[src/rtl/clock_divider_pkg.sv]
// Shared constants and helpers for the programmable clock divider.
// Latency: n/a (declarations only).
// Backpressure: n/a.
package clock_divider_pkg;

    // Default width of one divisor / high-time field
    localparam int unsigned c_div_width = 16;

    // Divisors below this value keep a channel idle
    localparam int unsigned c_min_div = 2;

    typedef enum logic {
        ST_IDLE = 1'b0,
        ST_RUN  = 1'b1
    } ch_state_e;

    // LSB position of channel ch inside a flattened multi-channel bus
    function automatic int unsigned ch_lsb(input int unsigned ch, input int unsigned width);
        return ch * width;
    endfunction

endpackage

[src/rtl/clk_div_channel.sv]
// One divider channel: counter, latched divisor/high time, registered outputs.
// Latency: outputs register one cycle after the edge that loads or advances the count.
// Backpressure: none; the divisor is re-sampled only at period boundaries, on sync or while idle.
module clk_div_channel
    import clock_divider_pkg::*;
#(
    parameter int unsigned p_div_width = c_div_width
) (
    input  logic                   i_w_clk,
    input  logic                   i_w_reset,
    input  logic                   i_w_en,
    input  logic                   i_w_sync,
    input  logic [p_div_width-1:0] i_w_div,
    input  logic [p_div_width-1:0] i_w_high,
    output logic                   o_w_clk,
    output logic                   o_w_tick,
    output logic                   o_w_active
);

    localparam logic [p_div_width-1:0] lp_min_div = p_div_width'(c_min_div);
    localparam logic [p_div_width-1:0] lp_one     = p_div_width'(1);

    ch_state_e              r_state;
    logic [p_div_width-1:0] r_cnt;
    logic [p_div_width-1:0] r_cur_div;
    logic [p_div_width-1:0] r_cur_high;
    logic                   r_clk;
    logic                   r_tick;
    logic                   r_active;

    logic                   w_div_ok;
    logic [p_div_width-1:0] w_high_clamped;
    logic                   w_boundary;
    logic                   w_load;
    logic [p_div_width-1:0] w_cnt_inc;

    assign w_div_ok       = (i_w_div >= lp_min_div);
    // A high time that reaches the divisor would leave no low phase
    assign w_high_clamped = (i_w_high >= i_w_div) ? (i_w_div - lp_one) : i_w_high;
    assign w_boundary     = (r_state == ST_RUN) && (r_cnt == (r_cur_div - lp_one));
    // Sync, idle sampling and the period boundary all collapse into one restart
    assign w_load         = i_w_sync || (r_state == ST_IDLE) || w_boundary;
    assign w_cnt_inc      = r_cnt + lp_one;

    // Channel FSM; outputs are computed from the next count so they line up with it
    always_ff @(posedge i_w_clk or negedge i_w_reset) begin
        if (!i_w_reset) begin
            r_state    <= ST_IDLE;
            r_cnt      <= '0;
            r_cur_div  <= '0;
            r_cur_high <= '0;
            r_clk      <= 1'b0;
            r_tick     <= 1'b0;
            r_active   <= 1'b0;
        end else if (!i_w_en) begin
            r_state  <= ST_IDLE;
            r_cnt    <= '0;
            r_clk    <= 1'b0;
            r_tick   <= 1'b0;
            r_active <= 1'b0;
        end else if (w_load) begin
            r_cnt     <= '0;
            r_cur_div <= i_w_div;
            if (w_div_ok) begin
                r_state    <= ST_RUN;
                r_cur_high <= w_high_clamped;
                r_clk      <= (w_high_clamped != '0);
                r_tick     <= 1'b1;
                r_active   <= 1'b1;
            end else begin
                r_state    <= ST_IDLE;
                r_cur_high <= '0;
                r_clk      <= 1'b0;
                r_tick     <= 1'b0;
                r_active   <= 1'b0;
            end
        end else begin
            r_cnt    <= w_cnt_inc;
            r_clk    <= (w_cnt_inc < r_cur_high);
            r_tick   <= 1'b0;
            r_active <= 1'b1;
        end
    end

    assign o_w_clk    = r_clk;
    assign o_w_tick   = r_tick;
    assign o_w_active = r_active;

endmodule

[src/rtl/prog_clock_divider.sv]
// Multi-channel run-time programmable clock/tick generator; CLKDIV_DUTY_EN adds a per-channel high-time bus.
// Latency: one cycle from the sampling edge to the first tick of a period.
// Backpressure: none; channels free-run and share only the sync restart strobe.
module prog_clock_divider
    import clock_divider_pkg::*;
#(
    parameter int unsigned p_channels  = 4,
    parameter int unsigned p_div_width = c_div_width
) (
    input  logic                              i_w_clk,
    input  logic                              i_w_reset,
    input  logic [p_channels-1:0]             i_w_en,
    input  logic [p_channels*p_div_width-1:0] i_w_div,
`ifdef CLKDIV_DUTY_EN
    input  logic [p_channels*p_div_width-1:0] i_w_high,
`endif
    input  logic                              i_w_sync,
    output logic [p_channels-1:0]             o_w_clk,
    output logic [p_channels-1:0]             o_w_tick,
    output logic [p_channels-1:0]             o_w_active
);

    for (genvar g = 0; g < p_channels; g++) begin : g_ch
        localparam int unsigned lp_lsb = ch_lsb(g, p_div_width);

        logic [p_div_width-1:0] w_div;
        logic [p_div_width-1:0] w_high;

        assign w_div = i_w_div[lp_lsb +: p_div_width];
`ifdef CLKDIV_DUTY_EN
        assign w_high = i_w_high[lp_lsb +: p_div_width];
`else
        // Fixed duty: odd divisors get the shorter phase high
        assign w_high = w_div >> 1;
`endif

        clk_div_channel #(
            .p_div_width (p_div_width)
        ) u_ch (
            .i_w_clk    (i_w_clk),
            .i_w_reset  (i_w_reset),
            .i_w_en     (i_w_en[g]),
            .i_w_sync   (i_w_sync),
            .i_w_div    (w_div),
            .i_w_high   (w_high),
            .o_w_clk    (o_w_clk[g]),
            .o_w_tick   (o_w_tick[g]),
            .o_w_active (o_w_active[g])
        );
    end

endmodule
[config.mk]
export PLATFORM = asap7
export DESIGN_NAME = prog_clock_divider
export DESIGN_NICKNAME = d
export VERILOG_FILES = /design/src/rtl/clock_divider_pkg.sv /design/src/rtl/clk_div_channel.sv /design/src/rtl/prog_clock_divider.sv
export SDC_FILE = /design/constraint.sdc
export NUM_CORES = 1
export LEC_CHECK = 0
export ABC_AREA = 1
export BUFFER_PORTS_ARGS = -buffer_cell BUFx2_ASAP7_75t_R
export CAP_MARGIN = 20
export CORE_MARGIN = 3
export CORE_UTILIZATION = 50
export CORNER = TC
export DETAILED_ROUTE_END_ITERATION = 12
export PLACE_DENSITY_LB_ADDON = 0.2
export SYNTH_ARGS = -nofsm -noshare
export SYNTH_HDL_FRONTEND = slang
export SYNTH_SLANG_ARGS = --single-unit
[constraint.sdc]
# times in ps, capacitances in fF
create_clock -name i_w_clk -period 410 [get_ports i_w_clk]
set_clock_uncertainty 10 [all_clocks]
set_input_delay 61.5 -clock i_w_clk [delete_from_list [all_inputs] [get_ports i_w_clk]]
set_output_delay 61.5 -clock i_w_clk [all_outputs]
set_load 5 [all_outputs]
[asap7_excerpts/config.mk]
# Some lines of asap7/config.mk
# A value set with ?= is a default, which the design's own settings replace.
export DONT_USE_CELLS          = *x1p*_ASAP7* *xp*_ASAP7*
export DONT_USE_CELLS          += SDF* ICG*
export IO_PLACER_H             ?= M4
export IO_PLACER_V             ?= M5
export PLACE_DENSITY ?= 0.60
export MIN_ROUTING_LAYER       ?= M2
export MIN_CLK_ROUTING_LAYER   ?= M4
export MAX_ROUTING_LAYER       ?= M7
[asap7_excerpts/tech.lef]
# Some lines of asap7/lef/asap7_tech_1x_201209.lef
LAYER M1
  TYPE ROUTING ;
  DIRECTION VERTICAL ;
  PITCH 0.036 ;
  WIDTH 0.018 ;
END M1
LAYER M2
  TYPE ROUTING ;
  DIRECTION HORIZONTAL ;
  WIDTH 0.018 ;
  PITCH 0.045 0.036 ;
END M2
LAYER M3
  TYPE ROUTING ;
  DIRECTION VERTICAL ;
  PITCH 0.036 ;
  WIDTH 0.018 ;
END M3
LAYER M4
  TYPE ROUTING ;
  DIRECTION HORIZONTAL ;
  PITCH 0.048 ;
  WIDTH 0.024 ;
END M4
LAYER M5
  TYPE ROUTING ;
  DIRECTION VERTICAL ;
  PITCH 0.048 ;
  WIDTH 0.024 ;
END M5
LAYER M6
  TYPE ROUTING ;
  DIRECTION HORIZONTAL ;
  PITCH 0.064 ;
  WIDTH 0.032 ;
END M6
LAYER M7
  TYPE ROUTING ;
  DIRECTION VERTICAL ;
  PITCH 0.064 ;
  WIDTH 0.032 ;
  TYPE ROUTING ;
  DIRECTION VERTICAL ;
END M7
# Some lines of asap7/lef/asap7sc7p5t_28_R_1x_220121a.lef
SITE asap7sc7p5t
  CLASS CORE ;
  SIZE 0.054 BY 0.270 ;
END asap7sc7p5t
[asap7_excerpts/setRC.tcl]
# Some lines of asap7/setRC.tcl
# Resistance in kohm and capacitance in fF, per um of wire. Final timing uses extracted values instead.
set_layer_rc -layer M2 -resistance 4.62311E-02 -capacitance 1.84542E-01
set_layer_rc -layer M3 -resistance 3.63251E-02 -capacitance 1.53955E-01
set_layer_rc -layer M4 -resistance 2.03083E-02 -capacitance 1.89434E-01
set_layer_rc -layer M5 -resistance 1.93005E-02 -capacitance 1.71593E-01
set_layer_rc -layer M6 -resistance 1.18619E-02 -capacitance 1.76146E-01
set_layer_rc -layer M7 -resistance 1.25311E-02 -capacitance 1.47030E-01
set_wire_rc -signal -resistance 3.23151E-02 -capacitance 1.73323E-01
set_wire_rc -clock -resistance 5.13971E-02 -capacitance 1.44549E-01
[asap7_excerpts/cells.lib]
/* An excerpt, not the whole library; the values are those that the flow read. It holds, for a
   selection of cell families, the type with the most total area after synthesis of the first run.
   It also covers part of the worst setup path after layout of the first run. Delay tables are given
   for some arcs of that path. Units and nominal conditions, the same in each file, are given once.
   Everything else is left out. */
/* asap7/lib/NLDM/asap7sc7p5t_INVBUF_RVT_TT_nldm_220122.lib.gz */
library (asap7sc7p5t_INVBUF_RVT_TT_nldm_211120) {
  delay_model : table_lookup;
  capacitive_load_unit (1,ff);
  leakage_power_unit : "1pW";
  time_unit : "1ps";
  voltage_unit : "1V";
  nom_temperature : 25;
  nom_voltage : 0.7;
  operating_conditions (PVT_0P7V_25C) {
    process : 1;
    temperature : 25;
    voltage : 0.7;
  }
  lu_table_template (delay_template_7x7_x1) {
    variable_1 : input_net_transition;
    variable_2 : total_output_net_capacitance;
  }
  cell (BUFx4f_ASAP7_75t_R) {
    area : 0.11664;
    pin (Y) {
      direction : output;
      function : "A";
      max_capacitance : 184.32;
      timing () {
        related_pin : "A";
        timing_sense : positive_unate;
        timing_type : combinational;
        cell_rise (delay_template_7x7_x1) {
          index_1 ("5, 10, 20, 40, 80, 160, 320");
          index_2 ("2.88, 5.76, 11.52, 23.04, 46.08, 92.16, 184.32");
          values ( \
            "16.4517, 19.7201, 25.7617, 37.3911, 60.3865, 106.334, 197.976", \
            "18.1406, 21.4667, 27.5154, 39.1462, 62.1463, 108.011, 199.651", \
            "21.4466, 24.7324, 30.7449, 42.3014, 65.3089, 111.178, 202.82", \
            "26.5543, 29.9432, 36.0322, 47.7255, 70.6173, 116.476, 208.111", \
            "33.5694, 37.0291, 43.1207, 54.7874, 77.8229, 123.516, 215.26", \
            "42.7992, 46.5613, 52.7835, 64.3543, 87.3616, 133.341, 225.055", \
            "54.4709, 58.7479, 65.3142, 77.0035, 99.8476, 146.332, 237.401" \
          );
        }
      }
    }
    pin (A) {
      direction : input;
      capacitance : 1.00419;
      rise_capacitance : 1.00419;
      fall_capacitance : 1.00375;
    }
  }
}
/* asap7/lib/NLDM/asap7sc7p5t_OA_RVT_TT_nldm_211120.lib.gz */
library (asap7sc7p5t_OA_RVT_TT_nldm_211120) {
  cell (OAI21x1_ASAP7_75t_R) {
    area : 0.11664;
    leakage_power () {
      value : 140.085;
    }
    pin (Y) {
      direction : output;
      function : "(!A1 * !A2) + (!B)";
      max_capacitance : 46.08;
    }
    pin (A1) {
      direction : input;
      capacitance : 1.1124;
      rise_capacitance : 1.1124;
      fall_capacitance : 1.09705;
    }
    pin (A2) {
      direction : input;
      capacitance : 0.952497;
      rise_capacitance : 0.952497;
      fall_capacitance : 0.952422;
    }
    pin (B) {
      direction : input;
      capacitance : 1.25069;
      rise_capacitance : 1.24855;
      fall_capacitance : 1.25069;
    }
  }
}
/* asap7/lib/NLDM/asap7sc7p5t_SEQ_RVT_TT_nldm_220123.lib */
library (asap7sc7p5t_SEQ_RVT_TT_nldm_220123) {
  cell (DFFASRHQNx1_ASAP7_75t_R) {
    area : 0.37908;
    leakage_power () {
      value : 288.555;
    }
    pin (QN) {
      direction : output;
      function : "IQN";
      max_capacitance : 46.08;
    }
    pin (CLK) {
      direction : input;
      capacitance : 0.462899;
      rise_capacitance : 0.462899;
      fall_capacitance : 0.461096;
    }
    pin (D) {
      direction : input;
      capacitance : 0.561679;
      rise_capacitance : 0.561679;
      fall_capacitance : 0.558755;
    }
    pin (RESETN) {
      direction : input;
      capacitance : 0.73979;
      rise_capacitance : 0.73979;
      fall_capacitance : 0.737324;
    }
    pin (SETN) {
      direction : input;
      capacitance : 1.07945;
      rise_capacitance : 1.07724;
      fall_capacitance : 1.07945;
    }
    ff (IQN,IQNN) {
      clear : "!SETN";
      clocked_on : "CLK";
      next_state : "!D";
      preset : "!RESETN";
    }
  }
}
/* asap7/lib/NLDM/asap7sc7p5t_SIMPLE_RVT_TT_nldm_211120.lib.gz */
library (asap7sc7p5t_SIMPLE_RVT_TT_nldm_211120) {
  lu_table_template (delay_template_7x7_x1) {
    variable_1 : input_net_transition;
    variable_2 : total_output_net_capacitance;
  }
  cell (NAND2x1_ASAP7_75t_R) {
    area : 0.08748;
    leakage_power () {
      value : 91.2355;
    }
    pin (Y) {
      direction : output;
      function : "(!A) + (!B)";
      max_capacitance : 46.08;
    }
    pin (A) {
      direction : input;
      capacitance : 0.990183;
      rise_capacitance : 0.990183;
      fall_capacitance : 0.953971;
    }
    pin (B) {
      direction : input;
      capacitance : 0.990331;
      rise_capacitance : 0.988843;
      fall_capacitance : 0.990331;
    }
  }
  cell (NAND2x2_ASAP7_75t_R) {
    area : 0.1458;
    pin (Y) {
      direction : output;
      function : "(!A) + (!B)";
      max_capacitance : 92.16;
      timing () {
        related_pin : "A";
        timing_sense : negative_unate;
        timing_type : combinational;
        cell_rise (delay_template_7x7_x1) {
          index_1 ("5, 10, 20, 40, 80, 160, 320");
          index_2 ("1.44, 2.88, 5.76, 11.52, 23.04, 46.08, 92.16");
          values ( \
            "10.308, 13.3441, 19.0595, 30.568, 53.4593, 99.1586, 190.513", \
            "12.0015, 14.9962, 20.89, 32.3737, 55.2773, 100.898, 192.259", \
            "15.6461, 18.69, 24.5359, 36.0475, 58.9927, 104.532, 195.885", \
            "21.1904, 25.2834, 32.0861, 43.7188, 66.3631, 112.205, 203.298", \
            "28.903, 34.6813, 43.8463, 58.3173, 81.7271, 126.992, 217.873", \
            "40.2223, 47.9293, 60.3941, 80.5302, 110.895, 157.637, 248.58", \
            "56.9282, 67.1518, 84.3181, 111.403, 153.341, 214.891, 310.729" \
          );
        }
      }
    }
    pin (A) {
      direction : input;
      capacitance : 1.92205;
      rise_capacitance : 1.92205;
      fall_capacitance : 1.84754;
    }
    pin (B) {
      direction : input;
      capacitance : 2.03952;
      rise_capacitance : 2.03814;
      fall_capacitance : 2.03952;
    }
  }
  cell (NOR2x1_ASAP7_75t_R) {
    area : 0.08748;
    leakage_power () {
      value : 82.0628;
    }
    pin (Y) {
      direction : output;
      function : "(!A * !B)";
      max_capacitance : 46.08;
      timing () {
        related_pin : "A";
        timing_sense : negative_unate;
        timing_type : combinational;
        cell_fall (delay_template_7x7_x1) {
          index_1 ("5, 10, 20, 40, 80, 160, 320");
          index_2 ("0.72, 1.44, 2.88, 5.76, 11.52, 23.04, 46.08");
          values ( \
            "8.83461, 11.2902, 16.0554, 25.5098, 44.2262, 81.657, 156.35", \
            "10.4794, 12.9493, 17.715, 27.2421, 45.9406, 83.2895, 157.99", \
            "13.661, 16.4268, 21.2972, 30.6636, 49.3392, 86.7716, 161.498", \
            "18.1092, 21.9899, 28.065, 37.7846, 56.781, 93.8669, 168.34", \
            "24.4864, 29.4085, 37.7984, 50.833, 71.2877, 108.57, 182.611", \
            "33.0952, 39.8485, 51.2644, 69.1063, 96.1583, 137.733, 211.773", \
            "45.3213, 54.3711, 69.6452, 93.8672, 130.264, 186.34, 269.013" \
          );
        }
      }
    }
    pin (A) {
      direction : input;
      capacitance : 1.00136;
      rise_capacitance : 0.963743;
      fall_capacitance : 1.00136;
    }
    pin (B) {
      direction : input;
      capacitance : 1.01718;
      rise_capacitance : 1.01718;
      fall_capacitance : 1.01471;
    }
  }
  cell (XOR2x2_ASAP7_75t_R) {
    area : 0.16038;
    leakage_power () {
      value : 239.295;
    }
    pin (Y) {
      direction : output;
      function : "(A * !B) + (!A * B)";
      max_capacitance : 92.16;
    }
    pin (A) {
      direction : input;
      capacitance : 0.920837;
      rise_capacitance : 0.839147;
      fall_capacitance : 0.920837;
    }
    pin (B) {
      direction : input;
      capacitance : 0.972031;
      rise_capacitance : 0.972031;
      fall_capacitance : 0.964337;
    }
  }
}
Word level (Yosys, flattened, before mapping)

Index checks and enable logic that the tools add are counted.

Bitwise operators: 4
Add/sub/neg operators: 12
$mul: 0
Magnitude comparators: 12
Div/mod/pow operators: 0
Eq/ne operators: 8
Multiplexer cells: 56
Shift operators: 0
Reductions and logical operators: 20

Operators by type and width:

| cell                                                                   | count |
|---|---|
| 16-bit 2-to-1 mux                                                      | 16 |
| 16-bit by 1-bit subtractor with 16-bit output, second input constant   | 8 |
| 16-bit by 1-bit adder with 16-bit output, second input constant        | 4 |
| 16-bit == test                                                         | 4 |
| 15-bit by 16-bit >= comparator with 1-bit output                       | 4 |
| 16-bit by 2-bit >= comparator with 1-bit output, second input constant | 4 |
| 16-bit < comparator                                                    | 4 |
| 16-bit nonzero test                                                    | 4 |
| 1-bit 2-to-1 mux                                                       | 40 |
| 1-bit logical OR                                                       | 8 |
| 2-bit by 1-bit != test with 1-bit output, second input constant        | 4 |
| 2-bit AND reduction                                                    | 4 |
| 1-bit logical AND                                                      | 4 |
| 1-bit NOT                                                              | 4 |

Output and inout port bits: 12
Input port bits: 71
Memories: 0
Word-level logic and storage cells: 140
Bits in writable memories: 0
Bits in registers: 208
ROM bits: 0
Bits in latches: 0

Logic depth before layout (Yosys ltp)

Gate-level depths: netlist of the first run.

Word-level depth: 6
Depth in mapped cells: 16
Gate-level depth less buffers: 14

Cells and area by module

From an unflattened synthesis of the first run, not the netlist that was laid out.

Cell total of the unflattened synthesis: 2421
Area, all modules: 305.874 um^2

By module, submodules not included:

| module             | cells each | sequential area each (um^2) | times used | area an instance (um^2) |
|---|---|---|---|---|
| clk_div_channel    | 605        | 19.712                      | 4          | 76.458 |
| prog_clock_divider | 1          | 0.000                       | 1          | 0.044 |

Least setup slack after synthesis of the first run

OpenSTA, ideal clock, no wires.

Path kind: register to register
Start point: register g_ch[3].u_ch.r_cur_high[0] (netlist name)
End point: register g_ch[3].u_ch.r_active
Setup time: 25.4 ps
Required time: 374.6 ps
Period minus slack after synthesis: 414.9 ps
Stages on the path, launching flop included: 14
Path buffers: 2
Arrival time: 379.5 ps
Path slack: -4.9 ps
Path through: DFFASRHQNx1 -> NAND2x2 -> NOR2x2 -> NAND2x2 -> NOR2x2 -> NAND2x2 -> XOR2x1 -> XOR2x1 -> NOR3x1 -> AOI21x1 -> BUFx6f -> NAND2x2 -> BUFx12f -> NAND2x1

RTL lines:

| item                 | line                  | source |
|---|---|---|
| to (signal assigned) | clk_div_channel.sv:54 | `r_active <= 1'b0;` |
| to (signal assigned) | clk_div_channel.sv:60 | `r_active <= 1'b0;` |
| to (signal assigned) | clk_div_channel.sv:69 | `r_active <= 1'b1;` |
| to (decl)            | clk_div_channel.sv:29 | `logic r_active;` |

Use of the excerpt's cells after synthesis of the first run

Instances and area:

| cell type        | count | area of all instances (um^2) |
|---|---|---|
| DFFASRHQNx1      | 144   | 54.588 |
| NAND2x1          | 251   | 21.957 |
| NOR2x1           | 247   | 21.608 |
| OAI21x1          | 144   | 16.796 |
| XOR2x2           | 103   | 16.519 |
| NAND2x2          | 12    | 1.750 |
| BUFx4f           | 6     | 0.700 |
| other types (28) | 576   | 53.815 |
| all cells        | 1483  | 187.732 |

Worst setup path after layout of the first run, arc by arc

Extracted parasitics: loads include the wires, and delays are computed at the effective capacitance, not at the whole load.

Path kind: register to register
Clock arrival at the launching flip-flop: 87.2 ps

Arc by arc:

| cell type   | pins    | edge in and out | input wire delay (ps) | input transition (ps) | fanout | load capacitance (fF) | arc delay (ps) | output arrival (ps) |
|---|---|---|---|---|---|---|---|---|
| DFFASRHQNx1 | CLK->QN | rise->fall      | 0.0                   | 15.8                  | 3      | 3.28                  | 72.7           | 159.9 |
| NAND2x2     | A->Y    | fall->rise      | 0.2                   | 41.4                  | 3      | 4.00                  | 28.2           | 188.3 |
| NOR2x2      | A->Y    | rise->fall      | 0.3                   | 30.8                  | 4      | 5.63                  | 24.3           | 213.0 |
| NAND2x2     | A->Y    | fall->rise      | 0.9                   | 28.8                  | 5      | 5.25                  | 26.5           | 240.4 |
| NOR2x1      | B->Y    | rise->fall      | 0.6                   | 33.1                  | 2      | 2.23                  | 21.2           | 262.2 |
| AOI21x1     | A2->Y   | fall->rise      | 0.3                   | 25.5                  | 3      | 3.14                  | 25.0           | 287.5 |
| NOR2x1      | A->Y    | rise->fall      | 0.4                   | 35.6                  | 1      | 1.02                  | 18.6           | 306.5 |
| XOR2x2      | A->Y    | fall->fall      | 0.1                   | 18.1                  | 1      | 1.00                  | 29.0           | 335.7 |
| NAND2x1     | A->Y    | fall->rise      | 0.1                   | 10.7                  | 1      | 1.40                  | 15.1           | 350.9 |
| NOR2x1      | A->Y    | rise->fall      | 0.2                   | 19.1                  | 1      | 1.03                  | 14.5           | 365.6 |
| AOI21x1     | A2->Y   | fall->rise      | 0.1                   | 14.3                  | 3      | 3.89                  | 25.1           | 390.8 |
| BUFx4f      | A->Y    | rise->rise      | 0.2                   | 41.4                  | 10     | 11.03                 | 35.2           | 426.2 |
| OAI21x1     | A2->Y   | rise->fall      | 0.7                   | 30.2                  | 1      | 1.01                  | 13.7           | 440.6 |
| NAND2x1     | A->Y    | fall->rise      | 0.1                   | 25.9                  | 1      | 0.78                  | 17.7           | 458.3 |

Arrival time: 458.4 ps
Required time: 466.5 ps
Path slack: 8.1 ps

==> results of run 1 <==
==> through the flow <==
stage	instance area, sq um	hold WS [ps]	total power, mW	setup TNS (ps)
CTS	217.8	0.1377	1.196	0
finish	219.7	5.616	1.197	0
global placement	207.5	69.98	0.7956	0
global route	219.7	0.1045	1.244	-59.35
floorplan	194.1	30.34	0.7165	0
detailed placement	207.5	72.02	0.8004	0
==> registers in the layout (all words and copies together), names as in the netlist <==
signal	cells
g_ch.u_ch.r_state	4
g_ch.u_ch.o_w_active	4
g_ch.u_ch.r_cnt	64
g_ch.u_ch.r_cur_div	5
g_ch.u_ch.o_w_tick	4
g_ch.u_ch.r_cur_high	59
g_ch.u_ch.o_w_clk	4
==> cells by family after synthesis <==
kind of cell	count (synthesis)	share of synthesized area
buffers and inverters	267	0.07510
other	1	0.0002330
DFF	144	0.2908
AOI/OAI and AO/OA	239	0.1479
and+or+nand+nor	696	0.3708
adders and majority gates	8	0.005592
xor gates and xnor gates	128	0.1096
==> where the power goes <==
part           internal (mW)  leakage [nW]  switching [mW]  total (mW)
logic                  0.193           125           0.274       0.467
registers              0.319          22.8          0.0265       0.346
clock network          0.205          6.85           0.178       0.384
==> worst max-delay path by stage <==
stage	from	end	cells past startpoint
after floorplan	g_ch[1].u_ch.r_cur_high[4]	g_ch[1].u_ch.o_w_clk	15
after global placement	g_ch[1].u_ch.r_cur_high[0]	g_ch[1].u_ch.r_cur_high[5]	13
after detailed placement	g_ch[1].u_ch.r_cur_high[0]	g_ch[1].u_ch.r_cur_high[6]	13
after CTS	g_ch[1].u_ch.r_cur_high[1]	g_ch[1].u_ch.r_cur_high[6]	13
after global routing	g_ch[1].u_ch.r_cur_high[0]	g_ch[1].u_ch.r_cur_high[6]	13
final	g_ch[1].u_ch.r_cur_high[0]	g_ch[1].u_ch.r_cur_high[6]	13
==> metal layers <==
| metal | vias up | track usage |
|---|---|---|
| M7 | - | 0 |
| M6 | 0 | 0 |
| M5 | 2 | 0.01805 |
| M4 | 90 | 0.02505 |
| M3 | 404 | 0.1421 |
| M2 | 7071 | 0.1500 |
| M1 | 5218 | - |
==> worst register-to-register path: stages (launching register included) <==
cell	delay [ps]
DFFASRHQNx1	73
NAND2x2	28
NOR2x2	25
NAND2x2	27
NOR2x1	22
AOI21x1	25
NOR2x1	19
XOR2x2	29
NAND2x1	15
NOR2x1	15
AOI21x1	25
BUFx4f	35
OAI21x1	14
NAND2x1	18
==> cell type report <==
| class | instances | area (sq um) | share of cell area |
|---|---|---|---|
| Multi-Input combinational cell | 1071 | 119.3 | 0.5428 |
| Timing Repair Buffer | 259 | 21.02 | 0.09569 |
| Clock buffer | 21 | 3.864 | 0.01759 |
| Inverter | 218 | 9.579 | 0.04360 |
| Sequential cell | 144 | 54.59 | 0.2485 |
| Tie cell | 144 | 6.299 | 0.02867 |
| Tap cell | 140 | 4.082 | 0.01858 |
| Clock inverter | 11 | 1.006 | 0.004579 |
==> timing repair <==
item                       CTS  global route
hold buffers                73             7
setup endpoints to repair    5            82
setup buffers                1            11
pin swaps                    0             8
hold endpoints to repair   114             7
resized for setup            0            13
==> cell usage in the layout (no fill, tap or decap), drive strengths merged, types with 8 or more instances in the layout <==
| cell | n |
|---|---|
| BUF | 280 |
| NAND2 | 263 |
| NOR2 | 254 |
| INV | 229 |
| OAI21 | 144 |
| DFFASRHQN | 144 |
| TIEHI | 144 |
| XOR2 | 106 |
| NAND3 | 75 |
| AOI21 | 58 |
| NOR3 | 25 |
| AND2 | 25 |
| XNOR2 | 22 |
| AND3 | 18 |
| AO21 | 16 |
| OR3 | 13 |
| OA21 | 9 |
| OR4 | 8 |
| MAJ | 8 |
==> results.json, run 1 <==
{
  "wl_m4_um": 291,
  "path_class": "register to register",
  "fmax_mhz": 2488,
  "antenna_left": 0,
  "drtIter0Drc": 183,
  "slew_violations": 0,
  "cts_sinks": 144,
  "cp-end-kind": "register",
  "finalCritPeriodShare": 0.9803,
  "holdCritStartpoint": "i_w_div[27]",
  "netlist_area_sq_um": 187.7,
  "place_congestion": 0.5707,
  "r2r-start": "g_ch[1].u_ch.r_cur_high[0]",
  "ir_drop_mv": 2.604,
  "via_per_inst": 6.367,
  "finalWirelength_mm": 3.645,
  "r2r-end": "g_ch[1].u_ch.r_cur_high[6]",
  "crit_buf_inv": 1,
  "status": "finished, final reports clean",
  "yosysWarnings": 1,
  "clk_pin_slew_ps": 16,
  "hold_class": "primary input to register",
  "placed_cells": 1884,
  "yosysSeqAreaShare": 0.2908,
  "cts_tree": "built",
  "holdPathEnd": "g_ch[1].u_ch.r_cur_high[10]",
  "synth.top_cell.area_share": 0.2908,
  "htree_levels": 4,
  "synth_ff_type": "DFFASRHQNx1",
  "crit_arrival_ps": 458,
  "cp_slowest_cell": "DFFASRHQNx1",
  "die_area_sq_um": 643.9,
  "first_global_vias": 12050,
  "cpMostUsedCell": "NOR2x1",
  "core_area_sq_um": 365.4,
  "rows": 70,
  "post-place-ws_ps": 1.199,
  "max_slew_margin": 0.3380,
  "fin_crit_ps": 401.9,
  "ys_ff_latch": 144,
  "insertion_delay_ps": 89,
  "diodes": 0,
  "fin_cells": 2008,
  "p_per_area_mw_per_mm2": 5447,
  "route.m3.wl_mm": 1.834,
  "fin_nets": 1926,
  "synthCells": 1483,
  "overflow": 0,
  "p_leak_nw": 154.7,
  "ys_types": 35,
  "yosysMostFrequentCell": "NAND2x1",
  "worst_slack_ps": 8.075,
  "grt_pass1_wl_mm": 5.874,
  "critPathTopFamily": "simple AND/OR/NAND/NOR gates",
  "drv_cap": 0,
  "wl_m2_mm": 1.394,
  "crit_fanout": 10,
  "syn_avg_cell_area_sq_um": 0.1266,
  "die_x_um": 25.38,
  "dr.pass1.iters": 4,
  "drive_gt1_frac": 0.2634,
  "post-route-util": 0.6013,
  "max_stage_delay_ps": 73,
  "cts_buffers": 17,
  "finalHoldViolCount": 0,
  "crit_chain": "NAND2x2, NOR2x2, NAND2x2, NOR2x1, AOI21x1, NOR2x1, XOR2x2, NAND2x1, NOR2x1, AOI21x1, BUFx4f, OAI21x1, NAND2x1",
  "io_pins": 83,
  "vias": 12790,
  "ys_async_sr_fraction": 1.000,
  "place_hpwl_mm": 2.930,
  "rr_worst_depth": 13,
  "rsz0062_at_grt": "yes",
  "die_y_um": 25.38,
  "cp-start-kind": "register",
  "synth_top_area_cell": "DFFASRHQNx1",
  "tightest_slew_ps": 211.9,
  "root_buffer": "BUFx4",
  "rrSetupSlack_ps": 8,
  "ctsLongestPathBuffers": 2,
  "fillers": 1986,
  "hold-path-cell-count": 4,
  "crit_required_ps": 466,
  "synth_area_leaders": "DFFASRHQNx1, NAND2x1, NOR2x1",
  "syn2layout_area_growth_pct": 17.03,
  "routedWlPerCell_um": 1.815,
  "finalSetupViolCount": 0,
  "grt_util_all_layers": 0.06911,
  "grt_max_degree": 50,
  "ys_top_cells_by_count": "NAND2x1, NOR2x1, INVx1",
  "remaining_drc_errors": 0,
  "start_util": 0.5138,
  "io_buffers": 82
}
Note: power is estimated with default switching activity, not from simulation.
==> inputs of run 2 (changes only) <==
- clock period: 410 -> 400 ps (I/O delays scaled with it)
==> run 2 against run 1 <==
Compared with the run above: setup slack got worse by 6.7 ps; global-route usage fell by 0.11 points; hold slack improved by 0.26 ps; largest cell class unchanged.
==> results.json, run 2 (synthesized netlist as in run 1, its figures left out) <==
{
  "p_per_area_mw_per_mm2": 5686,
  "place_congestion": 0.5732,
  "fmax_mhz": 2508,
  "rrSetupSlack_ps": 1,
  "fin_nets": 1973,
  "rows": 70,
  "path_class": "register to register",
  "remaining_drc_errors": 0,
  "antenna_left": 0,
  "io_buffers": 82,
  "vias": 13070,
  "post-place-ws_ps": -6.485,
  "io_pins": 83,
  "cts_buffers": 17,
  "grt_util_all_layers": 0.06802,
  "die_x_um": 25.38,
  "crit_fanout": 7,
  "via_per_inst": 6.358,
  "crit_required_ps": 455,
  "syn2layout_area_growth_pct": 20.59,
  "place_hpwl_mm": 2.893,
  "cp-start-kind": "register",
  "top_register": "g_ch.u_ch.r_cnt",
  "hold_class": "primary input to register",
  "crit_arrival_ps": 454,
  "power.total_mw": 1.287,
  "fillers": 1969,
  "finalHoldViolCount": 0,
  "most-common-layout-cells": "NAND2x1, NOR2x1, INVx1",
  "final_common_cell": "NAND2x1",
  "slew_violations": 0,
  "cts_sinks": 144,
  "max_slew_margin": 0.4018,
  "cts_tree": "built",
  "worst_hold_slack_ps": 5.878,
  "largest_reg_flops": 64,
  "start_util": 0.5138,
  "cp-end-kind": "register",
  "ir_drop_mv": 2.705,
  "htree_levels": 4,
  "insertion_delay_ps": 87,
  "place_area_sq_um": 208.6,
  "root_buffer": "BUFx4",
  "dr.pass1.iters": 4,
  "drv_cap": 0,
  "ctsLongestPathBuffers": 2,
  "overflow": 0,
  "finalSetupViolCount": 0,
  "routedWlPerCell_um": 1.796,
  "design_area_sq_um": 226.4,
  "fin_crit_ps": 398.7,
  "rsz0062_at_grt": "yes",
  "clk_pin_slew_ps": 17,
  "core_area_sq_um": 365.4,
  "p_leak_nw": 166.0,
  "tightest_slew_ps": 191.4,
  "finalWirelength_mm": 3.690,
  "finalCritPeriodShare": 0.9967,
  "status": "finished, final reports clean",
  "diodes": 0,
  "drtIter0Drc": 182,
  "die_y_um": 25.38,
  "die_area_sq_um": 643.9,
  "drive_gt1_frac": 0.2898,
  "grt_pass1_wl_mm": 5.774,
  "worst_slack_ps": 1.331,
  "first_global_vias": 12060,
  "reg_top3": "g_ch.u_ch.r_cnt: 64 flops, g_ch.u_ch.r_cur_high: 59 flops, g_ch.u_ch.r_cur_div: 5 flops",
  "grt_max_degree": 61
}
run 2: changes by cell type in the layout (fill, tap and decap cells not counted), sizes merged:
cell   before  now
INV       229  223
BUF       280  332
NAND2     263  264
run 2: power breakdown:
group          internal [mW]  switching (mW)  leakage [nW]
Clock                  0.264           0.172          7.97
Sequential             0.327          0.0275          22.8
Combinational          0.210           0.286           135
Total                  0.801           0.486           166
run 2: final cells by class:
| type | instances | area (sq um) | area share |
|---|---|---|---|
| multi-input cells | 1072 | 120.5 | 0.5322 |
| inverters | 218 | 9.652 | 0.04264 |
| well taps | 140 | 4.082 | 0.01803 |
| clock buffers | 27 | 5.088 | 0.02248 |
| clock inverters | 5 | 0.4228 | 0.001868 |
| repair buffers | 305 | 25.78 | 0.1139 |
| flip-flops and latches | 144 | 54.59 | 0.2411 |
| tie cells | 144 | 6.299 | 0.02782 |
run 2: critical path, stage by stage, from the launching register on:
cell and delay [ps]:
DFFASRHQNx1 70, NAND2x2 26, BUFx6f 22, XOR2x2 27, XOR2x2 32, AND3x1 27
NAND2x1 15, BUFx3 22, NOR3x1 12, NAND2x1 13, OAI21x1 31, BUFx6f 35
NAND3x1 16, NAND2x1 17
run 2: repair_timing:
action	4_1_cts	5_1_grt
gates cloned	0	8
hold buffers	81	6
gates resized for setup	0	38
endpoints found under the hold margin	105	6
setup endpoints to repair	40	126
setup buffers	7	30
pin swaps	2	66
run 2: layer usage:
layer  GRT usage  wire length, um  share of wire
M3        0.1423             1900           0.51
M6             0                0              0
M5       0.01884              114          0.031
M7             0                0              0
M4       0.02141              289          0.078
M2        0.1467             1385           0.38
run 2: worst paths after layout:
| path | startpoint | endpoint | cells past startpoint |
|---|---|---|---|
| max | g_ch[2].u_ch.r_cur_div[0] | g_ch[2].u_ch.r_cur_high[5] | 13 |
| min | i_w_div[31] | g_ch[1].u_ch.r_cur_div[15] | 4 |
| max reg2reg | g_ch[2].u_ch.r_cur_div[0] | g_ch[2].u_ch.r_cur_high[5] | 13 |
| min reg2reg | g_ch[3].u_ch.r_cur_high[9] | g_ch[3].u_ch.r_cur_high[9] | 3 |
| max in group asynchronous | i_w_reset | g_ch[0].u_ch.r_cnt[13] | 5 |
| min in group asynchronous | i_w_reset | g_ch[0].u_ch.r_cnt[11] | 4 |
run 2: through the flow:
step           std cells  TNS [ps]    util
3_5_place_dp        1892    -94.21  0.5709
4_1_cts             2012         0  0.6042
5_1_grt             2055    -430.8  0.6196
3_3_place_gp        1892    -19.87  0.5709
6_report            2055         0  0.6196
2_1_floorplan       1626    -102.6       -
